`src/rtl/xbar_pkg.sv`:
```
// xbar_pkg: types and constants shared by the crossbar, the ser serializer
// and the deser_rx receiver.
//   packet        : 16-bit crossbar packet (dst/src/payload)
//   rx_state_t    : receiver framing FSM states
//   SER_START_BIT : line level of a frame start bit
//   SER_STOP_BIT  : line level of a frame stop bit
package xbar_pkg;

  typedef struct packed {
    logic [3:0] dst;
    logic [3:0] src;
    logic [7:0] payload;
  } packet;

  typedef enum logic [1:0] {
    IDLE   = 2'd0,
    DATA   = 2'd1,
    PARITY = 2'd2,
    STOP   = 2'd3
  } rx_state_t;

  localparam logic SER_START_BIT = 1'b1;
  localparam logic SER_STOP_BIT  = 1'b0;

endpackage

```
`src/rtl/deser_fifo.sv`:
```
// deser_fifo: small receive FIFO with first-word fall-through read head.
//   clk, rst : clock, asynchronous active-low reset
//   push/din : write request and data; accepted when not full or when a
//              pop happens on the same edge
//   full     : all DEPTH entries occupied
//   pop      : consume head; ignored while !valid
//   dout     : head entry (zero while empty), stable until popped
//   valid    : FIFO holds at least one entry
module deser_fifo #(
  parameter int WIDTH = 16,
  parameter int DEPTH = 4
) (
  input  logic             clk,
  input  logic             rst,
  input  logic             push,
  input  logic [WIDTH-1:0] din,
  output logic             full,
  input  logic             pop,
  output logic [WIDTH-1:0] dout,
  output logic             valid
);

  localparam int AW = $clog2(DEPTH);

  // One extra pointer bit distinguishes full from empty when the
  // index bits are equal; pointers simply wrap.
  logic [AW:0]      wr_ptr;
  logic [AW:0]      rd_ptr;
  logic [WIDTH-1:0] mem [DEPTH];

  logic pop_ok;
  logic push_ok;

  assign valid   = (wr_ptr != rd_ptr);
  assign full    = (wr_ptr[AW] != rd_ptr[AW]) && (wr_ptr[AW-1:0] == rd_ptr[AW-1:0]);
  assign pop_ok  = pop && valid;
  // When full, a same-edge pop frees the slot the write lands in.
  assign push_ok = push && (!full || pop_ok);
  assign dout    = valid ? mem[rd_ptr[AW-1:0]] : '0;

  always_ff @(posedge clk or negedge rst) begin
    if (!rst) begin
      wr_ptr <= '0;
      rd_ptr <= '0;
    end else begin
      if (push_ok) wr_ptr <= wr_ptr + 1'b1;
      if (pop_ok)  rd_ptr <= rd_ptr + 1'b1;
    end
  end

  // NOTE: storage is deliberately not reset; the pointers define which
  // entries are meaningful and dout is masked while empty.
  always_ff @(posedge clk) begin
    if (push_ok) mem[wr_ptr[AW-1:0]] <= din;
  end

endmodule

```
`src/rtl/deser_rx.sv`:
```
// deser_rx: per-port serial receiver, the inverse of the ser serializer.
// Frame, one bit per bit_en strobe: start (1), PKT_W data bits LSB first,
// [even parity bit], stop (0). Good frames are pushed into a FIFO and
// presented on a valid/ready interface.
// Optional feature macro: DESER_PARITY_CHECK_EN adds the parity bit.
//   clk, rst   : clock, asynchronous active-low reset
//   bit_en     : one-cycle bit-sample strobe
//   serial_in  : serial line, idles at 0
//   pkt_out    : head-of-FIFO packet
//   pkt_valid  : pkt_out valid
//   pkt_ready  : consumer accepts pkt_out when valid && ready
//   frame_err  : one-cycle pulse after a frame is dropped for bad stop/parity
//   ovf_cnt    : saturating count of packets dropped on a full FIFO
//   ferr_cnt   : saturating count of framing errors
module deser_rx
  import xbar_pkg::*;
#(
  parameter int PKT_W      = $bits(packet),
  parameter int FIFO_DEPTH = 4,
  parameter int CNT_W      = 8
) (
  input  logic             clk,
  input  logic             rst,
  input  logic             bit_en,
  input  logic             serial_in,
  output logic [PKT_W-1:0] pkt_out,
  output logic             pkt_valid,
  input  logic             pkt_ready,
  output logic             frame_err,
  output logic [CNT_W-1:0] ovf_cnt,
  output logic [CNT_W-1:0] ferr_cnt
);

  localparam int BW = $clog2(PKT_W);

  rx_state_t        state;
  logic [BW-1:0]    bit_cnt;
  logic [PKT_W-1:0] shift_q;

  logic stop_edge;
  logic stop_ok;
  logic push_req;
  logic fifo_full;

`ifdef DESER_PARITY_CHECK_EN
  logic par_err;
  assign stop_ok = (serial_in == SER_STOP_BIT) && !par_err;
`else
  assign stop_ok = (serial_in == SER_STOP_BIT);
`endif

  assign stop_edge = bit_en && (state == STOP);
  assign push_req  = stop_edge && stop_ok;

  // NOTE: all sequential state uses non-blocking assignments so every
  // register samples values from before the edge.
  always_ff @(posedge clk or negedge rst) begin
    if (!rst) begin
      state   <= IDLE;
      bit_cnt <= '0;
      shift_q <= '0;
`ifdef DESER_PARITY_CHECK_EN
      par_err <= 1'b0;
`endif
    end else if (bit_en) begin
      case (state)
        IDLE: begin
          if (serial_in == SER_START_BIT) begin
            state   <= DATA;
            bit_cnt <= '0;
          end
        end
        DATA: begin
          shift_q[bit_cnt] <= serial_in;
          bit_cnt          <= bit_cnt + 1'b1;
          if (bit_cnt == BW'(PKT_W - 1)) begin
`ifdef DESER_PARITY_CHECK_EN
            state <= PARITY;
`else
            state <= STOP;
`endif
          end
        end
`ifdef DESER_PARITY_CHECK_EN
        PARITY: begin
          // Even parity: data bits plus parity bit must XOR to zero.
          par_err <= (^shift_q) ^ serial_in;
          state   <= STOP;
        end
`endif
        // A bad stop bit also returns to IDLE; that 1 is never a start bit.
        STOP:    state <= IDLE;
        default: state <= IDLE;
      endcase
    end
  end

  always_ff @(posedge clk or negedge rst) begin
    if (!rst) begin
      frame_err <= 1'b0;
      ferr_cnt  <= '0;
      ovf_cnt   <= '0;
    end else begin
      frame_err <= stop_edge && !stop_ok;
      if (stop_edge && !stop_ok && (ferr_cnt != '1))
        ferr_cnt <= ferr_cnt + 1'b1;
      if (push_req && fifo_full && !(pkt_ready && pkt_valid) && (ovf_cnt != '1))
        ovf_cnt <= ovf_cnt + 1'b1;
    end
  end

  deser_fifo #(
    .WIDTH (PKT_W),
    .DEPTH (FIFO_DEPTH)
  ) u_fifo (
    .clk   (clk),
    .rst   (rst),
    .push  (push_req),
    .din   (shift_q),
    .full  (fifo_full),
    .pop   (pkt_ready),
    .dout  (pkt_out),
    .valid (pkt_valid)
  );

endmodule

```
`config.mk`:
```
export PLATFORM = asap7
export DESIGN_NAME = deser_rx
export DESIGN_NICKNAME = d
export VERILOG_FILES = /design/src/rtl/xbar_pkg.sv /design/src/rtl/deser_fifo.sv /design/src/rtl/deser_rx.sv
export SDC_FILE = /design/constraint.sdc
export NUM_CORES = 1
export LEC_CHECK = 0
export BUFFER_PORTS_ARGS = -buffer_cell BUFx3_ASAP7_75t_R
export CAP_MARGIN = 5
export CORE_UTILIZATION = 55
export CORNER = WC
export DETAILED_ROUTE_END_ITERATION = 10
export GPL_TIMING_DRIVEN = 0
export HOLD_SLACK_MARGIN = 2.0
export PLACE_DENSITY = 0.78
export SYNTH_ARGS = -nofsm -noshare
export SYNTH_HDL_FRONTEND = slang
export SYNTH_HIERARCHICAL = 1
export SYNTH_MINIMUM_KEEP_SIZE = 0
export SYNTH_SLANG_ARGS = --single-unit
```
`constraint.sdc`:
```
# times in ps, capacitances in fF
create_clock -name clk -period 550 [get_ports clk]
set_input_delay 110 -clock clk [delete_from_list [all_inputs] [get_ports clk]]
set_output_delay 110 -clock clk [all_outputs]
set_load 2 [all_outputs]
```
==> summary.md, run 1 <==
| Metric | Value |
|---|---|
| # IOs | 39 |
| CTS Buf Count | 9 |
| Clock network fraction of design power | between 10% and 20% |
| Final setup margin | -17.0 ps |
| DR pass1 iterations | 4 |
| Power share of the combinational group | roughly half |
| Area of the multi-input gates | 35.5 µm² |
| WL final | between 1000 and 1500 µm |
| Die span in y | 14.1 µm |
| CTS tree | built |
| Maximum clock insertion buffer count | 2 |
| Detailed placer's ending HPWL | 1080 µm |
| Warnings from Yosys | 33 |
| Critical path capture point type | flip-flop |
| Worst hold slack | 19.8 ps |
| Cell Int Power | 0.000408 W |
| Failing checks | setup timing |
| Clock latency on the worst-skew pair | 97 ps |
| Final Util | 64.9% |
| CP startpoint kind | flip-flop |
| Die footprint | 198 µm² |
| VDD IR max | 2.04 mV |
| Netlist cell types | 36 |
| Dpl ws | -31.6 ps |
| Final min period | 567 ps |
| Rows | 44 |
| Worst Path Arrival | 642 ps |
| DRC | 0 |
| Port buffer count | 36 |
| WP data required | 625 ps |
| Sequential area share after synthesis | between 40% and 50% |
| Tot Pwr | approximately 0.00062 W |
| Syn avg cell area | 0.129 µm² |
| Mapped Area | about 80 µm² |
| Starting Density | 56.1% |
| Sw frac | between 30% and 40% |
| Tot GR Track Use | about a tenth |
| Result of the run | finished with violations |
| Register area | 35.7 µm² |
| Synth-to-layout area growth | 15.7% |
| Static Leak | 1140 nW |
| Predominant post-synthesis flop cell | DFFHQNx1 |
| Global-route wire length before repair | about 2400 µm |
| P per Cell Area | 6720 nW/µm² |
| NetSw | 0.000214 W |
| Final Cycle Share | 103% |
| Layout Skew | 7.14 ps |
| FMAX | 1.76 GHz |
| # fillers | about 760 |
| N_diodes | 0 |
| Setup CP Type | reg -> reg |
| Via Count | around 5700 |
| Relative slew slack | 34.4% |
| # placed instances | approximately 790 |
| Worst-margin pin slew | 210 ps |
| CTS Sinks | 109 |
| Via/cell ratio | 6.88 |
| Synth Instances | between 600 and 700 |
| Global route overflow | 0 |
| Fin. Hold Viols | 0 |
| Final setup viols | 20 |
| Number of global-route vias before repair | 5068 |
| H-Tree Level Count | 3 |
| Layout cell share with drive strength beyond 1 | 30.7% |
| Asr flop ratio synth | about 41% |
| Routed len/inst | 1.79 µm |
| Core box area | 143 µm² |
| Max-slew violations | 0 |
| Flops & latches, synth | between 100 and 150 |
| Min-Delay Path Class | in -> reg |
| Clock Pin Slew Worst Setup and Hold Paths | 44 ps |
| Initial DRC count | around 130 |
| RSZ-0062 raised after global routing | true |
| Sequential share of power | 32.6% |
| Final GP Congestion | 0.549 |
| Clock root cell | BUFx4 |
| NumNets Final | 736 |
| ANT nets after route | 0 |
| Layout Cells excl Fill | about 820 |
| Largest net degree at the start of global routing | 46 |
| Die X | 14.1 µm |
| MaxCap Viol Count | 0 |
| Crit-path max FO | 11 |
path summary, 6_finish.rpt:
path                       depth (start not counted)        startpoint    endpoint  slack [ps]
min reg2reg                                        1        ovf_cnt[7]  ovf_cnt[7]          86
min                                                2            bit_en    state[1]          20
max                                               11  u_fifo/rd_ptr[0]  ovf_cnt[6]         -17
min in group asynchronous                          1               rst   frame_err          36
max reg2reg                                       11  u_fifo/rd_ptr[0]  ovf_cnt[6]         -17
max in group asynchronous                          1               rst  shift_q[9]         454
sequential cells by signal, indices dropped and copies added, names as in the netlist:
signal and cells:
u_fifo/mem 64, shift_q 16, ferr_cnt 8, ovf_cnt 8, bit_cnt 4, u_fifo/rd_ptr 3
u_fifo/wr_ptr 3, state 2, frame_err 1
worst max-delay path: stages (launching register included):
cell and delay (ps):
DFFASRHQNx1 101, BUFx6f 36, XOR2x2 43, OR3x1 55
BUFx6f 36, BUFx12f 28, BUFx2 31, AO21x1 36
OR5x1 89, BUFx3 40, NOR2x1 14, OA21x2 34
per-layer routing:
metal,wire (µm),track usage [%],vias up
M3,744,18.9,321
M5,33,2.77,0
M4,121,1.94,37
M1,-,-,2210
M2,576,21.9,3099
M6,0,0,0
M7,0,0,-
what timing repair did:
item / in CTS / in global routing
endpoints found under the setup margin: 22 / 22
hold buffers: 0 / 0
resized for setup: 35 / 6
pin swaps: 4 / 5
setup buffers: 10 / 7
layout by cell type (no fill, tap or decap), drive strengths merged, types with 33 or more instances in the layout:
cell type and instances:
DFFASRHQN 45, NAND2 49, OA211 34, OR3 33, DFFHQN 64, INV 116
TIEHI 45, AND3 61, OA21 45, BUF 107, AO21 65
power groups by stage:
stage          sequential (W)  clock (W)  combinational, W
2_1_floorplan        0.000209          0          0.000207
3_3_place_gp         0.000210          0          0.000267
3_5_place_dp         0.000210          0          0.000270
4_1_cts              0.000204  0.0000998          0.000313
5_1_grt              0.000204   0.000105          0.000335
6_report             0.000204  0.0000988          0.000321
per-stage QoR:
step	cell area, µm²	setup TNS (ps)
finish	92.8	-251
global route	92.8	-571
CTS	92.1	-170
detailed placement	87.9	-130
global placement	87.9	-97.5
floorplan	82.2	0
cells in the mapped netlist (4+ instances only):
master         n  area share [%]
AND2x2         6            0.65
AND3x1        61             6.7
AND4x1         4            0.51
AO21x1        55             6.0
AO21x2        10             1.3
BUFx2         23             2.1
BUFx3          5            0.55
BUFx5          4            0.58
BUFx6f         5            0.91
DFFASRHQNx1   45              21
DFFHQNx1      64              23
INVx1        113             6.2
NAND2x1       46             5.0
NOR2x1        17             1.9
OA211x2       34             4.9
OA21x2        45             5.7
OAI21x1        5            0.73
OR3x1         33             3.6
OR4x1          7            0.89
OR5x1          4            0.58
XNOR2x2       11             2.2
area by class of cell:
| cell class | count | share of cell area [%] |
|---|---|---|
| multi-input combinational | 359 | 38.2 |
| clock buffer | 14 | 1.71 |
| tie | 45 | 2.12 |
| tap | 88 | 2.76 |
| buffer | 40 | 5.15 |
| timing repair buffer | 53 | 5.98 |
| clock inverter | 2 | 0.173 |
| sequential | 109 | 38.5 |
| inverter | 114 | 5.42 |
logic make-up after synthesis:
kind of cell	Yosys count	share of synthesized area, %
flops	109	44.5
simple gates	189	21.4
buf+inv	154	11.2
xor+xnor	17	3.47
compound gates	153	19.3
other cells	2	0.109
Power figures use the tool's default switching activity.
==> run 2: changes to the inputs <==
--- a/config.mk
+++ b/config.mk
@@ -7,12 +7,12 @@
 export LEC_CHECK = 0
 export BUFFER_PORTS_ARGS = -buffer_cell BUFx3_ASAP7_75t_R
 export CAP_MARGIN = 5
-export CORE_UTILIZATION = 55
+export CORE_UTILIZATION = 50
 export CORNER = WC
 export DETAILED_ROUTE_END_ITERATION = 10
 export GPL_TIMING_DRIVEN = 0
 export HOLD_SLACK_MARGIN = 2.0
-export PLACE_DENSITY = 0.78
+export PLACE_DENSITY = 0.72
 export SYNTH_ARGS = -nofsm -noshare
 export SYNTH_HDL_FRONTEND = slang
 export SYNTH_HIERARCHICAL = 1
==> run 2 against run 1 <==
The run still ends with setup timing unresolved. Die area rose by 8.5%. Critical path type is now reg -> out. Largest power group unchanged. Sequential power barely moved. Cell count did not move. Worst hold slack got worse by 1.5 ps. Highest routed layer unchanged. Critical endpoint is now pkt_out[1]. Total power rose by 0.35%. First-iteration DRC count rose by 25%. Combinational power barely moved.
==> summary.md, run 2 (same netlist as run 1, synthesis figures left out) <==
| Metric | Value |
|---|---|
| Initial DRC count | 161 |
| Final min period | 565 ps |
| Max reg flops | 64 |
| Final Cycle Share | 103% |
| NumNets Final | around 730 |
| Static Leak | 1130 nW |
| DR pass1 iterations | 3 |
| Worst Path Arrival | 455 ps |
| Global-route wire length before repair | 2400 µm |
| Number of global-route vias before repair | 5151 |
| Crit-path max FO | 9 |
| Global route overflow | 0 |
| Clock latency on the worst-skew pair | 99 ps |
| Final setup margin | -15.3 ps |
| Final setup viols | 19 |
| Die span in y | 14.7 µm |
| Hold buffer count at CTS | 0 |
| Dpl ws | -32.4 ps |
| Power share of the combinational group | 51.4% |
| # IOs | 39 |
| P per Cell Area | 6750 nW/µm² |
| RSZ-0062 raised after global routing | true |
| H-Tree Level Count | 3 |
| Die footprint | 215 µm² |
| Sw frac | 34.9% |
| ANT nets after route | 0 |
| Failing checks | setup timing |
| CTS tree | built |
| FMAX | 1.77 GHz |
| Die X | between 10 and 15 µm |
| Fin. Hold Viols | 0 |
| Port buffer count | 36 |
| CTS Sinks | between 100 and 150 |
| Via/cell ratio | 6.71 |
| Max-slew violations | 0 |
| N_diodes | 0 |
| Post-route setup TNS | -230 ps |
| Layout cell share with drive strength beyond 1 | between 30 and 40% |
| Cell Int Power | 0.000406 W |
| Commonest non-fill, non-tap cells in the layout | INVx1, DFFHQNx1, AND3x1 |
| Maximum clock insertion buffer count | 2 |
| Setup CP Type | reg -> out |
| Tot GR Track Use | between 8 and 9% |
| Routed len/inst | 1.83 µm |
| CP startpoint kind | flip-flop |
| MaxCap Viol Count | 0 |
| WL final | 1510 µm |
| Worst-margin pin slew | ~210 ps |
| Synth-to-layout area growth | 15.6% |
| Core box area | approximately 160 µm² |
| Final Util | 59.1% |
| CTS Buf Count | 9 |
| Sequential share of power | 32.5% |
| Layout Skew | 8.23 ps |
| # fillers | around 870 |
| VDD IR max | 2.22 mV |
| Min-Delay Path Class | in -> reg |
| Relative slew slack | 35.6% |
| Final GP Congestion | about 0.57 |
| Clock network fraction of design power | 16.1% |
| Largest net degree at the start of global routing | 46 |
| Clock root cell | BUFx4 |
| NetSw | 0.000218 W |
| Result of the run | finished with violations |
| Starting Density | 51.1% |
| Critical path capture point type | primary output |
| Clock Pin Slew Worst Setup and Hold Paths | 48 ps |
| Rows | 46 |
| WP data required | 440 ps |
| Most common cell after layout, fill and taps aside | INVx1 |
| Via Count | 5527 |
| Detailed placer's ending HPWL | 1110 µm |
| DRC | 0 |
==> run 2: changes by cell type in the layout (fill, tap and decap cells not counted), sizes merged <==
| cell | previous run | this run |
|---|---|---|
| BUF | 107 | 101 |
| INV | 116 | 118 |
==> run 2: area by class of cell <==
cell class / instances / area, µm² / share of cell area, %
buffer: 40 / 4.72 / 5.10
clock buffer: 12 / 1.40 / 1.51
sequential: 109 / 35.7 / 38.5
tap: 92 / 2.68 / 2.89
inverter: 114 / 5.02 / 5.41
timing repair buffer: 49 / 5.38 / 5.80
multi-input combinational: 359 / 35.5 / 38.2
clock inverter: 4 / 0.365 / 0.393
tie: 45 / 1.97 / 2.12
==> run 2: critical path, cell delays in order (launching register included) <==
cell	delay, ps
DFFASRHQNx1	102
BUFx6f	36
XOR2x2	41
OR3x1	52
BUFx6f	36
BUFx12f	30
OA21x2	29
BUFx6f	28
==> run 2: stage by stage <==
stage	hold slack (ps)	power (W)	area [µm²]	std cells
2_1_floorplan	81.8	0.000416	82.2	667
3_3_place_gp	87.4	0.000479	88.0	795
3_5_place_dp	90.7	0.000481	88.0	795
4_1_cts	14.3	0.000622	92.3	820
5_1_grt	9.57	0.000646	92.7	824
6_report	18.4	0.000626	92.7	824
==> run 2: final timing paths <==
path,endpoint,slack (ps),from,depth (start not counted)
max,pkt_out[1],-15,u_fifo/rd_ptr[0],7
min,state[1],18,bit_en,2
max reg2reg,ovf_cnt[7],-11,u_fifo/rd_ptr[0],10
min reg2reg,ovf_cnt[7],91,ovf_cnt[7],1
max in group asynchronous,shift_q[11],457,rst,1
min in group asynchronous,ferr_cnt[1],35,rst,1
==> run 2: layer usage <==
| layer | wire [µm] | vias up | global-route usage, % |
|---|---|---|---|
| M7 | 0 | - | 0 |
| M6 | 0 | 0 | 0 |
| M5 | 26 | 0 | 1.80 |
| M4 | 118 | 33 | 2.61 |
| M3 | 786 | 262 | 18.2 |
| M2 | 578 | 3030 | 19.7 |
| M1 | - | 2202 | - |
==> run 2: what timing repair did <==
action,CTS,global route
setup buffers,9,3
pin swaps,4,6
gates resized for setup,38,3
gates cloned,0,1
endpoints found under the setup margin,22,24
==> run 2: power by group through the flow <==
stage / logic [W] / registers [W] / clock network [W]
2_1_floorplan: 0.000207 / 0.000209 / 0
3_3_place_gp: 0.000269 / 0.000210 / 0
3_5_place_dp: 0.000271 / 0.000210 / 0
4_1_cts: 0.000316 / 0.000203 / 0.000102
5_1_grt: 0.000335 / 0.000204 / 0.000107
6_report: 0.000322 / 0.000203 / 0.000101
==> run 3: changes to the inputs <==
--- a/config.mk
+++ b/config.mk
@@ -7,12 +7,12 @@
 export LEC_CHECK = 0
 export BUFFER_PORTS_ARGS = -buffer_cell BUFx3_ASAP7_75t_R
 export CAP_MARGIN = 5
-export CORE_UTILIZATION = 50
+export CORE_UTILIZATION = 45
 export CORNER = WC
 export DETAILED_ROUTE_END_ITERATION = 10
 export GPL_TIMING_DRIVEN = 0
 export HOLD_SLACK_MARGIN = 2.0
-export PLACE_DENSITY = 0.72
+export PLACE_DENSITY = 0.66
 export SYNTH_ARGS = -nofsm -noshare
 export SYNTH_HDL_FRONTEND = slang
 export SYNTH_HIERARCHICAL = 1
==> run 3 against run 2 <==
The flow still finishes with violations (setup timing). Die area grew 9.6%. Combinational power down 2%. Via count fell by 1.0%. Sequential power barely moved. Critical path type unchanged. Critical endpoint is now pkt_out[8].
==> summary.md, run 3 (same netlist as run 1, synthesis figures left out) <==
| Metric | Value |
|---|---|
| Result of the run | finished with violations |
| Failing checks | setup timing |
| WP data required | 440 ps |
| N_diodes | 0 |
| Via/cell ratio | 6.62 |
| Max-slew violations | 0 |
| VDD IR max | 1.74 mV |
| Register-to-register setup slack | -0.2 ps |
| # IOs | 39 |
| WHS Path Cells | 2 |
| RSZ-0062 raised after global routing | true |
| Detailed placer's ending HPWL | 1120 µm |
| Worst hold slack | 21.0 ps |
| Most common cell after layout, fill and taps aside | INVx1 |
| Worst Path Arrival | 451 ps |
| DR pass1 iterations | 3 |
| Die footprint | 236 µm² |
| Worst flop-to-flop path startpoint | u_fifo/rd_ptr[0] |
| Max reg flops | 64 |
| MaxCap Viol Count | 0 |
| Clock network fraction of design power | 15.9% |
| Final setup viols | 17 |
| Critical path capture point type | primary output |
| Global route overflow | 0 |
| Hold path endpoint | state[1] |
| Static Leak | 1120 nW |
| Dpl ws | -36.3 ps |
| Number of global-route vias before repair | 5032 |
| Worst-margin pin slew | 217 ps |
| Sequential share of power | 33.1% |
| Clock Pin Slew Worst Setup and Hold Paths | roughly 43 ps |
| M2 WL | between 600 and 700 µm |
| Final setup margin | -11.1 ps |
| Initial DRC count | 112 |
| Final min period | 561 ps |
| NetSw | 0.000212 W |
| CP startpoint kind | flip-flop |
| Core box area | 176 µm² |
| Die span in y | around 15 µm |
| DRC | 0 |
| Fin. Hold Viols | 0 |
| Rows | 49 |
| Commonest non-fill, non-tap cells in the layout | INVx1, DFFHQNx1, AND3x1 |
| Tot Pwr | 0.000616 W |
| ANT nets after route | 0 |
| Hold buffer count at CTS | 0 |
| Via Count | 5472 |
| Crit-path max FO | 11 |
| Final Cycle Share | 102% |
| Final GP Congestion | around 0.55 |
| M4 wire length | ~90 µm |
| P per Cell Area | 6660 nW/µm² |
| Layout cell share with drive strength beyond 1 | between 20% and 30% |
| Placed cell areas | 88.2 µm² |
| Clock latency on the worst-skew pair | just under 100 ps |
| CTS tree | built |
| FMAX | 1.78 GHz |
| Final Cell Area | 92.4 µm² |
| Clock root cell | BUFx4 |
| Largest net degree at the start of global routing | 46 |
| Max layer used | M5 |
| Setup CP Type | reg -> out |
| H-Tree Level Count | 3 |
| CTS Sinks | 109 |
| Maximum clock insertion buffer count | 2 |
| Global-route wire length before repair | between 2000 and 2500 µm |
| Routed len/inst | 1.81 µm |
| WL final | 1500 µm |
| CTS Buf Count | 9 |
| Min-Delay Path Class | in -> reg |
| Synth-to-layout area growth | 15.2% |
| Reg2Reg Depth | 10 |
| Tot GR Track Use | 8.01% |
| Port buffer count | 36 |
| Starting Density | a little under half |
| Layout Skew | 6.50 ps |
| Power share of the combinational group | 51.0% |
| Cell Int Power | 0.000403 W |
| Die X | 15.4 µm |
| Detail Route M3 WL | 737 µm |
| R2r endpoint | ovf_cnt[7] |
| NumNets Final | 728 |
| Sw frac | 34.4% |
| Relative slew slack | about 32% |
| Worst Min Path Start | bit_en |
-- run 3: cell count changes in the layout (fill, tap and decap cells not counted) --
cell | before | now
BUFx2 | 21 | 22
BUFx3 | 30 | 27
BUFx4 | 10 | 9
BUFx4f | 2 | 6
BUFx5 | 4 | 5
BUFx6f | 27 | 25
BUFx8 | 1 | 0
INVx1 | 113 | 114
INVx3 | 2 | 1
INVx4 | 1 | 0
INVx5 | 2 | 0
-- run 3: what timing repair did --
item                                    in CTS  in global routing
pin swaps                                    2                  6
setup buffers                                8                  1
resized for setup                           37                  1
endpoints found under the hold margin        0                  0
endpoints found under the setup margin      24                 24
-- run 3: power groups by stage --
| stage | clock network, W | registers, W | logic (W) |
|---|---|---|---|
| 3_3_place_gp | 0 | 0.000210 | 0.000270 |
| 2_1_floorplan | 0 | 0.000209 | 0.000207 |
| 3_5_place_dp | 0 | 0.000210 | 0.000271 |
| 5_1_grt | 0.000104 | 0.000204 | 0.000328 |
| 4_1_cts | 0.0000993 | 0.000204 | 0.000315 |
| 6_report | 0.0000978 | 0.000204 | 0.000314 |
-- run 3: layout make-up --
type	instances	area [µm²]
Buffer	40	4.72
Timing Repair Buffer	45	4.94
Multi-Input combinational cell	359	35.5
Tap cell	98	2.86
Clock inverter	1	0.0437
Tie cell	45	1.97
Sequential cell	109	35.7
Inverter	114	5.02
Clock buffer	15	1.66
Fill cell	961	83.4
-- run 3: worst max-delay path, cell delays in order, from the launching register on --
cell         delay (ps)
DFFASRHQNx1         100
BUFx6f               36
XOR2x2               41
OR3x1                53
BUFx6f               35
BUFx12f              28
OA21x2               30
BUFx6f               27
-- run 3: worst max-delay path by stage --
stage | to | depth (start not counted) | from | slack [ps]
after global placement | ovf_cnt[7] | 8 | u_fifo/wr_ptr[0] | -27
after CTS | pkt_out[9] | 7 | u_fifo/rd_ptr[1] | -15
after global routing | pkt_out[9] | 7 | u_fifo/rd_ptr[0] | -30
final | pkt_out[8] | 7 | u_fifo/rd_ptr[0] | -11
after floorplan | ovf_cnt[7] | 8 | u_fifo/wr_ptr[0] | 3
after detailed placement | ovf_cnt[7] | 8 | u_fifo/wr_ptr[0] | -36
-- run 3: routing by layer --
| layer | vias to the layer above | global-route usage, % |
|---|---|---|
| M5 | 0 | 1.95 |
| M7 | - | 0 |
| M1 | 2195 | - |
| M6 | 0 | 0 |
| M2 | 3021 | 18.9 |
| M4 | 32 | 2.04 |
| M3 | 224 | 16.2 |
-- run 3: through the flow --
| step | TNS [ps] | utilization (%) | cells |
|---|---|---|---|
| 6_report | -140 | 52.6 | 826 |
| 5_1_grt | -491 | 52.6 | 826 |
| 4_1_cts | -195 | 52.5 | 825 |
| 3_5_place_dp | -148 | 50.2 | 801 |
| 3_3_place_gp | -112 | 50.2 | 801 |
| 2_1_floorplan | 0 | - | 667 |
